File: config.mk
export PLATFORM = asap7
export DESIGN_NAME = hmm_obs_source
export DESIGN_NICKNAME = d
export VERILOG_FILES = /design/src/rtl/hmm_obs_source.sv
export SDC_FILE = /design/constraint.sdc
export NUM_CORES = 1
export LEC_CHECK = 0
export ABC_CLOCK_PERIOD_IN_PS = 390
export BUFFER_PORTS_ARGS = -buffer_cell BUFx2_ASAP7_75t_R
export CAP_MARGIN = 20
export CORE_ASPECT_RATIO = 0.75
export CORE_MARGIN = 2.5
export CORE_UTILIZATION = 43
export CORNER = TC
export CTS_CLUSTER_DIAMETER = 15
export DETAILED_ROUTE_END_ITERATION = 10
export GPL_TIMING_DRIVEN = 0
export PLACE_DENSITY_LB_ADDON = 0.15
export SYNTH_ARGS = -nofsm -noshare
export SYNTH_HDL_FRONTEND = slang
export SYNTH_SLANG_ARGS = --single-unit
File: constraint.sdc
# times in ps, capacitances in fF
create_clock -name clk -period 390 [get_ports clk]
set_input_delay 19.5 -clock clk [delete_from_list [all_inputs] [get_ports clk]]
set_output_delay 19.5 -clock clk [all_outputs]
set_load 2 [all_outputs]
File: src/rtl/hmm_obs_source.sv
// hmm_obs_source: draws a hidden-state path and an observation sequence from
// an HMM described by cumulative-probability threshold tables, then streams
// the observations with the same start/obs_valid/obs_in handshake that
// viterbi_top consumes. The true hidden path is exported for comparison
// against the decoder's output.
//
// Randomness comes from a 16-bit Galois LFSR (taps 16'hB400). A draw picks
// the smallest index j whose threshold is >= the current LFSR value; the
// last index is the fallback. The LFSR steps once per state draw and once
// per symbol draw, so two steps per observation.
//
// Every output is registered. Each output therefore reflects the state the
// FSM was in during the previous cycle. This gives the latencies below:
//   - go accepted at edge e: the first obs_valid is high after edge e+3.
//   - One observation takes 3+GAP cycles.
//   - done rises GAP+1 cycles after the last obs_valid.
module hmm_obs_source #(
  parameter int unsigned N    = 8,
  parameter int unsigned I    = 3,
  parameter int unsigned K    = 3,
  parameter logic [15:0] SEED = 16'hACE1,
  parameter int unsigned GAP  = 1,
  localparam int unsigned SN  = $clog2(N),
  localparam int unsigned SI  = $clog2(I),
  localparam int unsigned SK  = $clog2(K)
) (
  input  logic              clk,
  input  logic              rst_n,
  input  logic              go,
  input  logic [SN-1:0]     length,
  input  logic [I*16-1:0]   cumC,
  input  logic [I*I*16-1:0] cumA,
  input  logic [I*K*16-1:0] cumB,
  output logic              start,
  output logic [SK-1:0]     obs_in,
  output logic              obs_valid,
  output logic [N*SI-1:0]   true_path,
  output logic              busy,
  output logic              done
);

  // An all-zero LFSR would lock up, so a zero seed falls back to the default.
  localparam logic [15:0] SEED_EFF = (SEED == 16'h0000) ? 16'hACE1 : SEED;
  localparam logic [15:0] TAPS     = 16'hB400;

  // The gap is at least one cycle, so EMIT never runs back to back.
  localparam int unsigned GAP_EFF  = (GAP < 1) ? 1 : GAP;
  localparam int unsigned GW       = (GAP_EFF > 1) ? $clog2(GAP_EFF) : 1;
  localparam logic [GW-1:0] GAP_LAST = GW'(GAP_EFF - 1);

  localparam logic [2:0] S_IDLE   = 3'd0;
  localparam logic [2:0] S_SAMP_S = 3'd1;
  localparam logic [2:0] S_SAMP_O = 3'd2;
  localparam logic [2:0] S_EMIT   = 3'd3;
  localparam logic [2:0] S_GAPW   = 3'd4;
  localparam logic [2:0] S_FIN    = 3'd5;

  logic [2:0]      state_q,     state_d;
  logic [15:0]     lfsr_q,      lfsr_d;
  logic [SN-1:0]   len_q,       len_d;
  logic [SN-1:0]   t_q,         t_d;
  logic [SI-1:0]   prev_q,      prev_d;
  logic [SK-1:0]   obs_q,       obs_d;
  logic [GW-1:0]   gap_q,       gap_d;
  logic            start_q,     start_d;
  logic [SK-1:0]   obs_in_q,    obs_in_d;
  logic            obs_valid_q, obs_valid_d;
  logic [N*SI-1:0] path_q,      path_d;
  logic            busy_q,      busy_d;
  logic            done_q,      done_d;

  logic [15:0]     lfsr_step;
  logic [I*16-1:0] s_row;
  logic [K*16-1:0] o_row;
  logic [SI-1:0]   s_pick;
  logic [SK-1:0]   o_pick;
  logic            last_obs;

  // Pick the smallest state index whose threshold covers u.
  // Scanning downward leaves the lowest match as the final result.
  function automatic logic [SI-1:0] pick_state(input logic [I*16-1:0] row,
                                               input logic [15:0]   u);
    logic [SI-1:0] sel;
    sel = SI'(I - 1);
    for (int j = int'(I) - 1; j >= 0; j--) begin
      if (u <= row[16*j +: 16]) sel = SI'(j);
    end
    return sel;
  endfunction

  // Same selection rule, applied to one row of the emission table.
  function automatic logic [SK-1:0] pick_sym(input logic [K*16-1:0] row,
                                             input logic [15:0]   u);
    logic [SK-1:0] sel;
    sel = SK'(K - 1);
    for (int j = int'(K) - 1; j >= 0; j--) begin
      if (u <= row[16*j +: 16]) sel = SK'(j);
    end
    return sel;
  endfunction

  // Galois right-shift step; applied only in the two sampling states.
  always_comb begin
    lfsr_step = lfsr_q[0] ? ((lfsr_q >> 1) ^ TAPS) : (lfsr_q >> 1);
  end

  // Row selection and table lookups for both draws, using the current LFSR value.
  always_comb begin
    s_row  = (t_q == '0) ? cumC : cumA[int'(prev_q)*int'(I)*16 +: I*16];
    o_row  = cumB[int'(prev_q)*int'(K)*16 +: K*16];
    s_pick = pick_state(s_row, lfsr_q);
    o_pick = pick_sym(o_row, lfsr_q);
    last_obs = ((SN+1)'(t_q) + (SN+1)'(1)) == (SN+1)'(len_q);
  end

  // Sequencer next-state logic.
  always_comb begin
    // NOTE: every _d is given its hold value first, so no path through
    // the case statement leaves a variable unassigned. Without this, the
    // tool would infer a latch.
    state_d     = state_q;
    lfsr_d      = lfsr_q;
    len_d       = len_q;
    t_d         = t_q;
    prev_d      = prev_q;
    obs_d       = obs_q;
    gap_d       = gap_q;
    obs_in_d    = obs_in_q;
    path_d      = path_q;
    busy_d      = busy_q;
    start_d     = 1'b0;
    obs_valid_d = 1'b0;
    done_d      = 1'b0;

    case (state_q)
      S_IDLE: begin
        if (go) begin
          path_d = '0;
          t_d    = '0;
          if (length != '0) begin
            len_d   = length;
            busy_d  = 1'b1;
            state_d = S_SAMP_S;
          end else begin
            state_d = S_FIN;
          end
        end
      end

      S_SAMP_S: begin
        path_d[int'(t_q)*int'(SI) +: SI] = s_pick;
        prev_d  = s_pick;
        lfsr_d  = lfsr_step;
        state_d = S_SAMP_O;
      end

      S_SAMP_O: begin
        obs_d   = o_pick;
        lfsr_d  = lfsr_step;
        state_d = S_EMIT;
      end

      S_EMIT: begin
        obs_valid_d = 1'b1;
        obs_in_d    = obs_q;
        start_d     = (t_q == '0);
        gap_d       = '0;
        state_d     = S_GAPW;
      end

      S_GAPW: begin
        if (gap_q == GAP_LAST) begin
          t_d     = t_q + 1'b1;
          state_d = last_obs ? S_FIN : S_SAMP_S;
        end else begin
          gap_d = gap_q + 1'b1;
        end
      end

      S_FIN: begin
        done_d  = 1'b1;
        busy_d  = 1'b0;
        state_d = S_IDLE;
      end

      default: state_d = S_IDLE;
    endcase
  end

  // State and output registers. Reset aborts a sequence at once.
  always_ff @(posedge clk or negedge rst_n) begin
    if (!rst_n) begin
      // NOTE: true_path is an ordinary flop vector, not a RAM. Because of
      // that it can be cleared asynchronously together with the rest of
      // the state.
      state_q     <= S_IDLE;
      lfsr_q      <= SEED_EFF;
      len_q       <= '0;
      t_q         <= '0;
      prev_q      <= '0;
      obs_q       <= '0;
      gap_q       <= '0;
      start_q     <= 1'b0;
      obs_in_q    <= '0;
      obs_valid_q <= 1'b0;
      path_q      <= '0;
      busy_q      <= 1'b0;
      done_q      <= 1'b0;
    end else begin
      // NOTE: non-blocking updates make every register see pre-edge values,
      // matching the flops that are built.
      state_q     <= state_d;
      lfsr_q      <= lfsr_d;
      len_q       <= len_d;
      t_q         <= t_d;
      prev_q      <= prev_d;
      obs_q       <= obs_d;
      gap_q       <= gap_d;
      start_q     <= start_d;
      obs_in_q    <= obs_in_d;
      obs_valid_q <= obs_valid_d;
      path_q      <= path_d;
      busy_q      <= busy_d;
      done_q      <= done_d;
    end
  end

  assign start     = start_q;
  assign obs_in    = obs_in_q;
  assign obs_valid = obs_valid_q;
  assign true_path = path_q;
  assign busy      = busy_q;
  assign done      = done_q;

endmodule
==> results of run 1 <==
==> Yosys cell counts (19+ instances only) <==
cell,n,area share [%]
OA21x2,41,4.7
INVx1,43,2.1
AND2x2,91,8.9
AO22x1,37,5.4
AO21x1,91,8.9
NAND2x1,22,2.1
BUFx2,47,3.8
OR2x2,26,2.5
OR3x1,23,2.2
DFFASRHQNx1,51,22
MAJx2,23,3.4
AO221x1,35,5.7
AOI21x1,19,2.5
XNOR2x2,25,4.5
==> power breakdown <==
| group | internal [mW] | switching (mW) | leakage, nW | total (mW) |
|---|---|---|---|---|
| clock network | 0.0281 | 0.0511 | 0.819 | 0.0792 |
| logic | 0.0685 | 0.0383 | 96.7 | 0.107 |
| registers | 0.0854 | 0.000000579 | 7.36 | 0.0854 |
==> worst min-delay path by stage <==
stage,to,slack [ps]
5_1_grt,state_q[2],2
2_1_floorplan,lfsr_q[0],-7
6_report,true_path[9],1
4_1_cts,state_q[2],2
3_3_place_gp,len_q[2],47
3_5_place_dp,len_q[0],47
==> final cells by class <==
cell class                 count  area [µm²]
tie                           51        2.23
fill                        1216        85.7
clock buffer                   6       0.583
buffer                        62        5.61
tap                           90        2.62
sequential                    51        19.3
timing repair buffer         268        19.7
inverter                      46        2.13
clock inverter                 2       0.146
multi-input combinational    572        63.3
==> repair_timing <==
action | in CTS | in global routing
pin swaps | 5 | 1
gates resized for setup | 15 | 5
endpoints found under the setup margin | 20 | 20
setup buffers | 8 | 2
cloned | 1 | 0
hold endpoints to repair | 4 | 0
hold buffers | 7 | 0
==> registers in the layout (all words and copies together), names as in the netlist, 2 cells and up <==
| register | flops |
|---|---|
| len_q | 3 |
| lfsr_q | 16 |
| obs_in | 2 |
| obs_q | 2 |
| prev_q | 2 |
| state_q | 3 |
| t_q | 3 |
| true_path | 16 |
==> routing by layer <==
metal	vias to the layer above	part of all wire [%]	GRT usage, %
M3	595	40	15.0
M7	-	0	0
M5	0	10	5.69
M1	3215	-	-
M6	0	0	0
M2	4291	34	17.6
M4	184	15	5.81
==> logic make-up (layout without fill, tap and decap cells) <==
kind of cell	Yosys count	count (layout)	synth area share [%]
AOI/OAI and AO/OA	273	273	34.8
and+or+nand+nor	227	228	23.6
xor gates and xnor gates	48	48	8.75
buffers and inverters	108	384	7.83
DFF	51	51	21.6
adders and majority gates	23	23	3.37
other	1	51	0.0489
==> out/results.ini, run 1 <==
[run_status]
outcome = finished, violations left
violations = negative setup slack

[detailed_routing]
vias = 8285
viasPerCell = 7.22
wl_m4_um = 456
wire_per_inst_um = 2.57
wl_um = 2950
first_pass_iters = 4
drt_iter0_drc = 219
wl_m3_um = 1170
ant_nets = 0
drcViolationCount = 0
wl_m2_um = 1010

[job]
maxCapViolCount = 0

[finish]
fin_nets = 1399
drive_gt1_share_pct = 56.1
final_cell_mix = BUFx2, AND2x2, AO21x1
area_delta_synth_final_pct = 29.2
design_area_um2 = 116
diodes = 0
fin_cells = 1148
final_common_cell = BUFx2
fin_util_pct = 57.4

[timing]
hold_viol = 0
finalCriticalPeriod_ps = 442
whs_ps = 1.20
rsz0062_at_grt = true
clock.fmax_ghz = 2.26
setup_viol = 20
setup_slack_ps = -52.2
slew_viol_final = 0
finClkSkew_ps = 3.69
fin_setup_tns_ps = -981
worst_pin_slew_ps = 242
fin_crit_sh_pct = 113
relSlewSlack_pct = 24.3

[setup_path]
cpMostUsedCell = AO21x1
crit_cells = 13
r2r_cells = 13
crit_path_top_delay_cell = DFFASRHQNx1
cp-end-kind = flop
path_delay_family = simple AND/OR/NAND/NOR gates
regToRegStartpoint = prev_q[0]
startpoint = prev_q[0]
crit_chain = BUFx6f, INVx6, BUFx6f, BUFx12f, AO21x1, AO22x2, XNOR2x2, OR4x1, OR4x1, AO21x1, AO21x1, AND2x2, OAI22x1
path_buf_inv = 4
max_stage_delay_ps = 64
arrival_ps = 482
timing.rr.end = obs_q[1]
setup.worst_path.start_class = flop
cp.required_ps = 430
crit_end = obs_q[1]
r2r_slack_ps = -52
path_max_fanout = 10
critical_path_class = flop to flop

[synthesis]
ys.warnings.count = 1
synth_seq_cells = 51
seq_area_frac_synth_pct = 21.6
syn_avg_cell_area_um2 = 0.122
netlist-cell-type-count = 44
synth_ff_type = DFFASRHQNx1
syn-cell-area_um2 = 89.5
ys_async_sr_fraction_pct = 100
synth_cells = 731

[place]
placed_cell_area_um2 = 113
port_buffers = 251
placed_cells = 1122
dp_slack_ps = -91.0
hpwl_um = 2470
gp_congestion = 0.593

[floorplan]
core_area_um2 = 201
ios = 364
start_util_pct = 44.4
die_area_um2 = 379
die_y_um = 17.5
fp.dieW_um = 21.7
num_rows = 45

[pwr]
p_per_area_mw_per_mm2 = 2350
p_leak_nw = 105
p_total_uw = 272
ir_drop_mv = 1.96

[clock_tree]
cts.sinks = 51
path_clk_slew_ps = 30
h-tree-depth = 2
cts_tree = built
cts_buffers = 5
insertion_delay_ps = 59
cts_max_path_buffers = 2
root_buffer = BUFx4

[global_route]
grt_pass1_vias = 7501
gr-total-overflow = 0
grt_pass1_wl_um = 4240
grt_usage_pct = 8.88
grt_max_degree = 52

[min_path]
hp-class = input pin to asynchronous set/reset pin

No activity file was read; power rests on OpenSTA's default activity.
==> run 2, diff against run 1 <==
- CTS_BUF_LIST: default -> BUFx4_ASAP7_75t_R BUFx8_ASAP7_75t_R
- GPL_TIMING_DRIVEN: 0 -> default
==> out/results.ini, run 2 (synthesized netlist as in run 1, its figures left out) <==
[run_status]
outcome = finished, violations left
violations = negative hold slack, negative setup slack

[timing]
relSlewSlack_pct = 42.4  ; +18 points
whs_ps = -1.07  ; -2.27 ps
clock.fmax_ghz = 2.28  ; +0.79%
fin_crit_sh_pct = 112  ; -0.89 points
finClkSkew_ps = 5.03  ; +1.34 ps
slew_viol_final = 0  ; unchanged
finalCriticalPeriod_ps = 439  ; -3.46 ps
rsz0062_at_grt = true
fin_setup_tns_ps = -825  ; +156 ps
hold_viol = 3  ; +3
setup_viol = 20  ; unchanged
worst_pin_slew_ps = 184  ; -57.9 ps
setup_slack_ps = -48.7  ; +3.46 ps

[clock_tree]
cts_max_path_buffers = 2  ; unchanged
insertion_delay_ps = 60  ; about the same
root_buffer = BUFx4
cts_tree = built
h-tree-depth = 2  ; unchanged
path_clk_slew_ps = 32  ; +2 ps
cts_buffers = 5  ; unchanged
cts.sinks = 51  ; unchanged

[finish]
nFillCells = 1218  ; +0.16%
area_delta_synth_final_pct = 34.4
fin_nets = 1434  ; +2.5%
final_common_cell = BUFx2
drive_gt1_share_pct = 57.6  ; +1.5 points
diodes = 0  ; unchanged
final_cell_mix = BUFx2, AO21x1, AND2x2
fin_cells = 1183  ; +3.0%

[floorplan]
start_util_pct = 44.4  ; unchanged
die_area_um2 = 379  ; unchanged
die_y_um = 17.5  ; unchanged
core_area_um2 = 201  ; unchanged
fp.dieW_um = 21.7  ; unchanged
num_rows = 45  ; unchanged
ios = 364  ; unchanged

[setup_path]
max_stage_delay_ps = 80  ; +16 ps
path_max_fanout = 34  ; +24
arrival_ps = 482  ; about the same
timing.rr.end = true_path[13]
crit_chain = AND3x4, AO221x1, OA211x2, MAJx2, OA21x2, OA211x2, OAI21x1, AND4x2, OA21x2
crit_path_top_delay_cell = DFFASRHQNx1
r2r_cells = 9  ; -4
path_buf_inv = 0  ; -4
cp-end-kind = flop
setup.worst_path.start_class = flop
regToRegStartpoint = t_q[0]
cp.required_ps = 433  ; +3 ps
r2r_slack_ps = -49  ; +3 ps
path_delay_family = compound AO/OA/AOI/OAI gates
critical_path_class = flop to flop

[detailed_routing]
wl_m4_um = 476  ; +4.4%
first_pass_iters = 4  ; unchanged
wl_m2_um = 989  ; -2.5%
ant_nets = 0  ; unchanged
highest_layer = M5
wire_per_inst_um = 2.52  ; -2.0%
vias = 8556  ; +3.3%
drt_iter0_drc = 214  ; -2.3%
wl_m3_um = 1220  ; +4.4%
viasPerCell = 7.23  ; +0.22%
drcViolationCount = 0  ; unchanged
wl_um = 2980  ; +1.0%

[global_route]
grt_pass1_wl_um = 4380  ; +3.3%
grt_pass1_vias = 7909  ; +5.4%
gr-total-overflow = 0  ; unchanged
grt_max_degree = 36  ; -31%
grt_usage_pct = 9.06  ; +0.18 points

[job]
maxCapViolCount = 0  ; unchanged

[place]
placed_cells = 1153  ; +2.8%
port_buffers = 251  ; unchanged
hpwl_um = 2440  ; -1.3%
gp_congestion = 0.574  ; -3.2%

[pwr]
p_leak_nw = 115  ; +9.3%
p_per_area_mw_per_mm2 = 2330  ; -0.84%
ir_drop_mv = 2.28  ; +16%

[min_path]
hp-class = input pin to asynchronous set/reset pin

## run 2: changes by cell type in the layout (fill, tap and decap cells not counted), sizes merged
cell | previous run | this run
AND2 | 92 | 94
OA211 | 13 | 14
BUF | 336 | 367
INV | 48 | 49
## run 2: final cells by class
| type | count | area (µm²) | area share [%] |
|---|---|---|---|
| multi-input combinational | 575 | 63.9 | 53.1 |
| timing repair buffer | 362 | 29.3 | 24.4 |
| sequential | 51 | 19.3 | 16.1 |
| tap | 90 | 2.62 | 2.18 |
| tie | 51 | 2.23 | 1.85 |
| inverter | 46 | 2.14 | 1.78 |
| clock buffer | 5 | 0.510 | 0.424 |
| clock inverter | 3 | 0.233 | 0.194 |
## run 2: per-layer routing
metal | vias to the layer above | track usage (%)
M5 | 0 | 5.17
M1 | 3290 | -
M6 | 0 | 0
M7 | - | 0
M2 | 4453 | 18.1
M3 | 643 | 16.0
M4 | 170 | 5.61
## run 2: what timing repair did
| item | 4_1_cts | 5_1_grt |
|---|---|---|
| cloned | 7 | 0 |
| pin swaps | 14 | 11 |
| resized for setup | 21 | 8 |
| setup buffers | 5 | 2 |
| hold endpoints to repair | 20 | 0 |
| hold buffers | 9 | 0 |
| setup endpoints to repair | 20 | 20 |
## run 2: worst max-delay path by stage
stage	slack, ps	start	end	cells past startpoint
after floorplan	-33	prev_q[0]	obs_q[1]	12
after global placement	-59	prev_q[0]	obs_q[1]	11
after detailed placement	-65	prev_q[0]	obs_q[1]	11
after CTS	-40	t_q[2]	true_path[13]	11
after global routing	-54	prev_q[0]	true_path[3]	12
final	-49	t_q[0]	true_path[13]	9
## run 2: power breakdown
group	internal, mW	switching, mW	total [mW]	leakage (nW)
Combinational	0.0749	0.0401	0.115	106
Clock	0.0269	0.0527	0.0795	0.853
Sequential	0.0854	0.000000589	0.0854	7.36
## run 2: worst min-delay path, stage by stage
cell and delay, ps:
BUFx2 14, BUFx2 18, BUFx2 43
## run 2: stage by stage
step / utilization, % / cell area, µm² / hold WS, ps / worst slack, ps / total power [mW]
3_3_place_gp: 57.7 / 116 / 35.9 / -59.2 / 0.200
4_1_cts: 59.5 / 120 / 1.61 / -39.6 / 0.280
6_report: 59.7 / 120 / -1.07 / -48.7 / 0.280
3_5_place_dp: 57.7 / 116 / 35.6 / -64.8 / 0.201
2_1_floorplan: - / 92.0 / -7.17 / -32.7 / 0.148
5_1_grt: 59.7 / 120 / 0.840 / -54.1 / 0.289
==> run 3, diff against run 2 <==
- ABC_CLOCK_PERIOD_IN_PS: 390 -> 400
- MAX_ROUTING_LAYER: default -> M5
- SKIP_LAST_GASP: default -> 1
- clock period: 390 -> 400 ps (I/O delays scaled with it)
==> out/results.ini, run 3 (synthesized netlist as in run 1, its figures left out) <==
[detailed_routing]
drcViolationCount = 0  ; unchanged
ant_nets = 0  ; unchanged
first_pass_iters = 5  ; +1
wire_per_inst_um = 2.49  ; -1.0%
wl_um = 2940  ; -1.4%
viasPerCell = 7.09  ; -2.0%
drt_iter0_drc = 208  ; -2.8%
vias = 8358  ; -2.3%

[floorplan]
core_area_um2 = 201  ; unchanged
start_util_pct = 44.4  ; unchanged
ios = 364  ; unchanged
die_y_um = 17.5  ; unchanged
num_rows = 45  ; unchanged
fp.dieW_um = 21.7  ; unchanged
die_area_um2 = 379  ; unchanged

[setup_path]
setup.worst_path.start_class = flop
cp-end-kind = flop
r2r_cells = 13  ; +4
cp.required_ps = 443  ; +10 ps
path_max_fanout = 6  ; -82%
critical_path_class = flop to flop
arrival_ps = 481  ; about the same

[timing]
slew_viol_final = 0  ; unchanged
rsz0062_at_grt = true
hold_viol = 0  ; -3
finalCriticalPeriod_ps = 438  ; -0.357 ps
fin_crit_sh_pct = 110  ; -2.9 points
setup_viol = 20  ; unchanged
worst_pin_slew_ps = 176  ; -8.39 ps
relSlewSlack_pct = 45.0  ; +2.6 points
setup_slack_ps = -38.3  ; +10.4 ps
finClkSkew_ps = 4.86  ; -0.169 ps
clock.fmax_ghz = 2.28  ; about the same

[finish]
area_delta_synth_final_pct = 33.3
design_area_um2 = 119  ; -0.82%
fin_nets = 1430  ; -0.28%
final_cell_mix = BUFx2, AO21x1, AND2x2
fin_util_pct = 59.2  ; -0.49 points
diodes = 0  ; unchanged
final_common_cell = BUFx2
drive_gt1_share_pct = 57.2  ; -0.43 points

[place]
placed_cell_area_um2 = 116  ; -0.50%
hpwl_um = 2440  ; -0.19%
gp_congestion = 0.640  ; +12%
port_buffers = 251  ; unchanged

[min_path]
hold_path_depth = 4
hp-class = input pin to flop

[clock_tree]
path_clk_slew_ps = 31  ; about the same
h-tree-depth = 2  ; unchanged
root_buffer = BUFx4
insertion_delay_ps = 60  ; about the same
cts_buffers = 5  ; unchanged
cts_tree = built
cts.sinks = 51  ; unchanged
cts_max_path_buffers = 2  ; unchanged

[global_route]
grt_usage_pct = 11.7  ; +2.7 points
grt_max_degree = 41  ; +14%
grt_pass1_wl_um = 4350  ; -0.64%
gr-total-overflow = 0  ; unchanged
grt_pass1_vias = 7852  ; -0.72%

[pwr]
p_leak_nw = 112  ; -2.8%
ir_drop_mv = 2.21  ; -3.3%
p_per_area_mw_per_mm2 = 2320  ; -0.48%

[job]
maxCapViolCount = 0  ; unchanged

[run_status]
outcome = finished, violations left
violations = negative setup slack

## run 3: worst paths after layout
| check | from | endpoint | slack (ps) |
|---|---|---|---|
| worst max-delay path | prev_q[0] | true_path[5] | -38 |
| worst min register to register | busy | busy | 57 |
| min in group asynchronous | rst_n | lfsr_q[5] | 13 |
| worst max register to register | prev_q[0] | true_path[5] | -38 |
| max in group asynchronous | rst_n | true_path[11] | 299 |
| worst min-delay path | length[2] | len_q[2] | 12 |
## run 3: where the power goes
group | switching, mW | internal (mW)
Sequential | 0.000000592 | 0.0832
Clock | 0.0535 | 0.0274
Combinational | 0.0392 | 0.0731
Total | 0.0927 | 0.184
## run 3: layout make-up
| cell class | instances | area (µm²) |
|---|---|---|
| multi-input combinational | 574 | 63.7 |
| clock buffer | 5 | 0.510 |
| tie | 51 | 2.23 |
| fill | 1193 | 82.1 |
| inverter | 46 | 2.11 |
| clock inverter | 3 | 0.292 |
| sequential | 51 | 19.3 |
| timing repair buffer | 359 | 28.5 |
| tap | 90 | 2.62 |
## run 3: through the flow
| step | power [mW] | hold WS (ps) | cells | TNS, ps | worst slack, ps |
|---|---|---|---|---|---|
| after floorplan | 0.144 | -6.67 | 781 | -364 | -22.9 |
| after global placement | 0.195 | 42.8 | 1149 | -773 | -43.4 |
| after detailed placement | 0.196 | 42.6 | 1149 | -836 | -48.0 |
| after CTS | 0.277 | 11.1 | 1179 | -526 | -31.6 |
| after global routing | 0.286 | 10.8 | 1179 | -799 | -44.4 |
| final | 0.276 | 11.9 | 1179 | -608 | -38.3 |
## run 3: per-layer routing
metal | global-route usage, % | up-vias | wire length, µm
M1 | - | 3281 | -
M2 | 17.5 | 4264 | 950
M3 | 16.0 | 643 | 1200
M4 | 5.98 | 170 | 491
M5 | 5.10 | 0 | 294
M6 | - | 0 | 0
M7 | - | - | 0
## run 3: what timing repair did
action / 4_1_cts / 5_1_grt
cloned: 6 / 0
hold endpoints to repair: 24 / 0
setup buffers: 4 / 0
pin swaps: 11 / 4
endpoints found under the setup margin: 20 / 20
resized for setup: 18 / 5
hold buffers: 12 / 0
## run 3: worst max-delay path, cell delays in order (launching register included)
cell and delay, ps:
DFFASRHQNx1 65, BUFx6f 29, BUFx12f 21, BUFx6f 17, AND2x4 17, AO21x1 20, AO221x1 28, OA21x2 22
XNOR2x1 23, OR4x1 43, OA211x2 37, OAI21x1 20, AND4x2 48, OA21x2 26
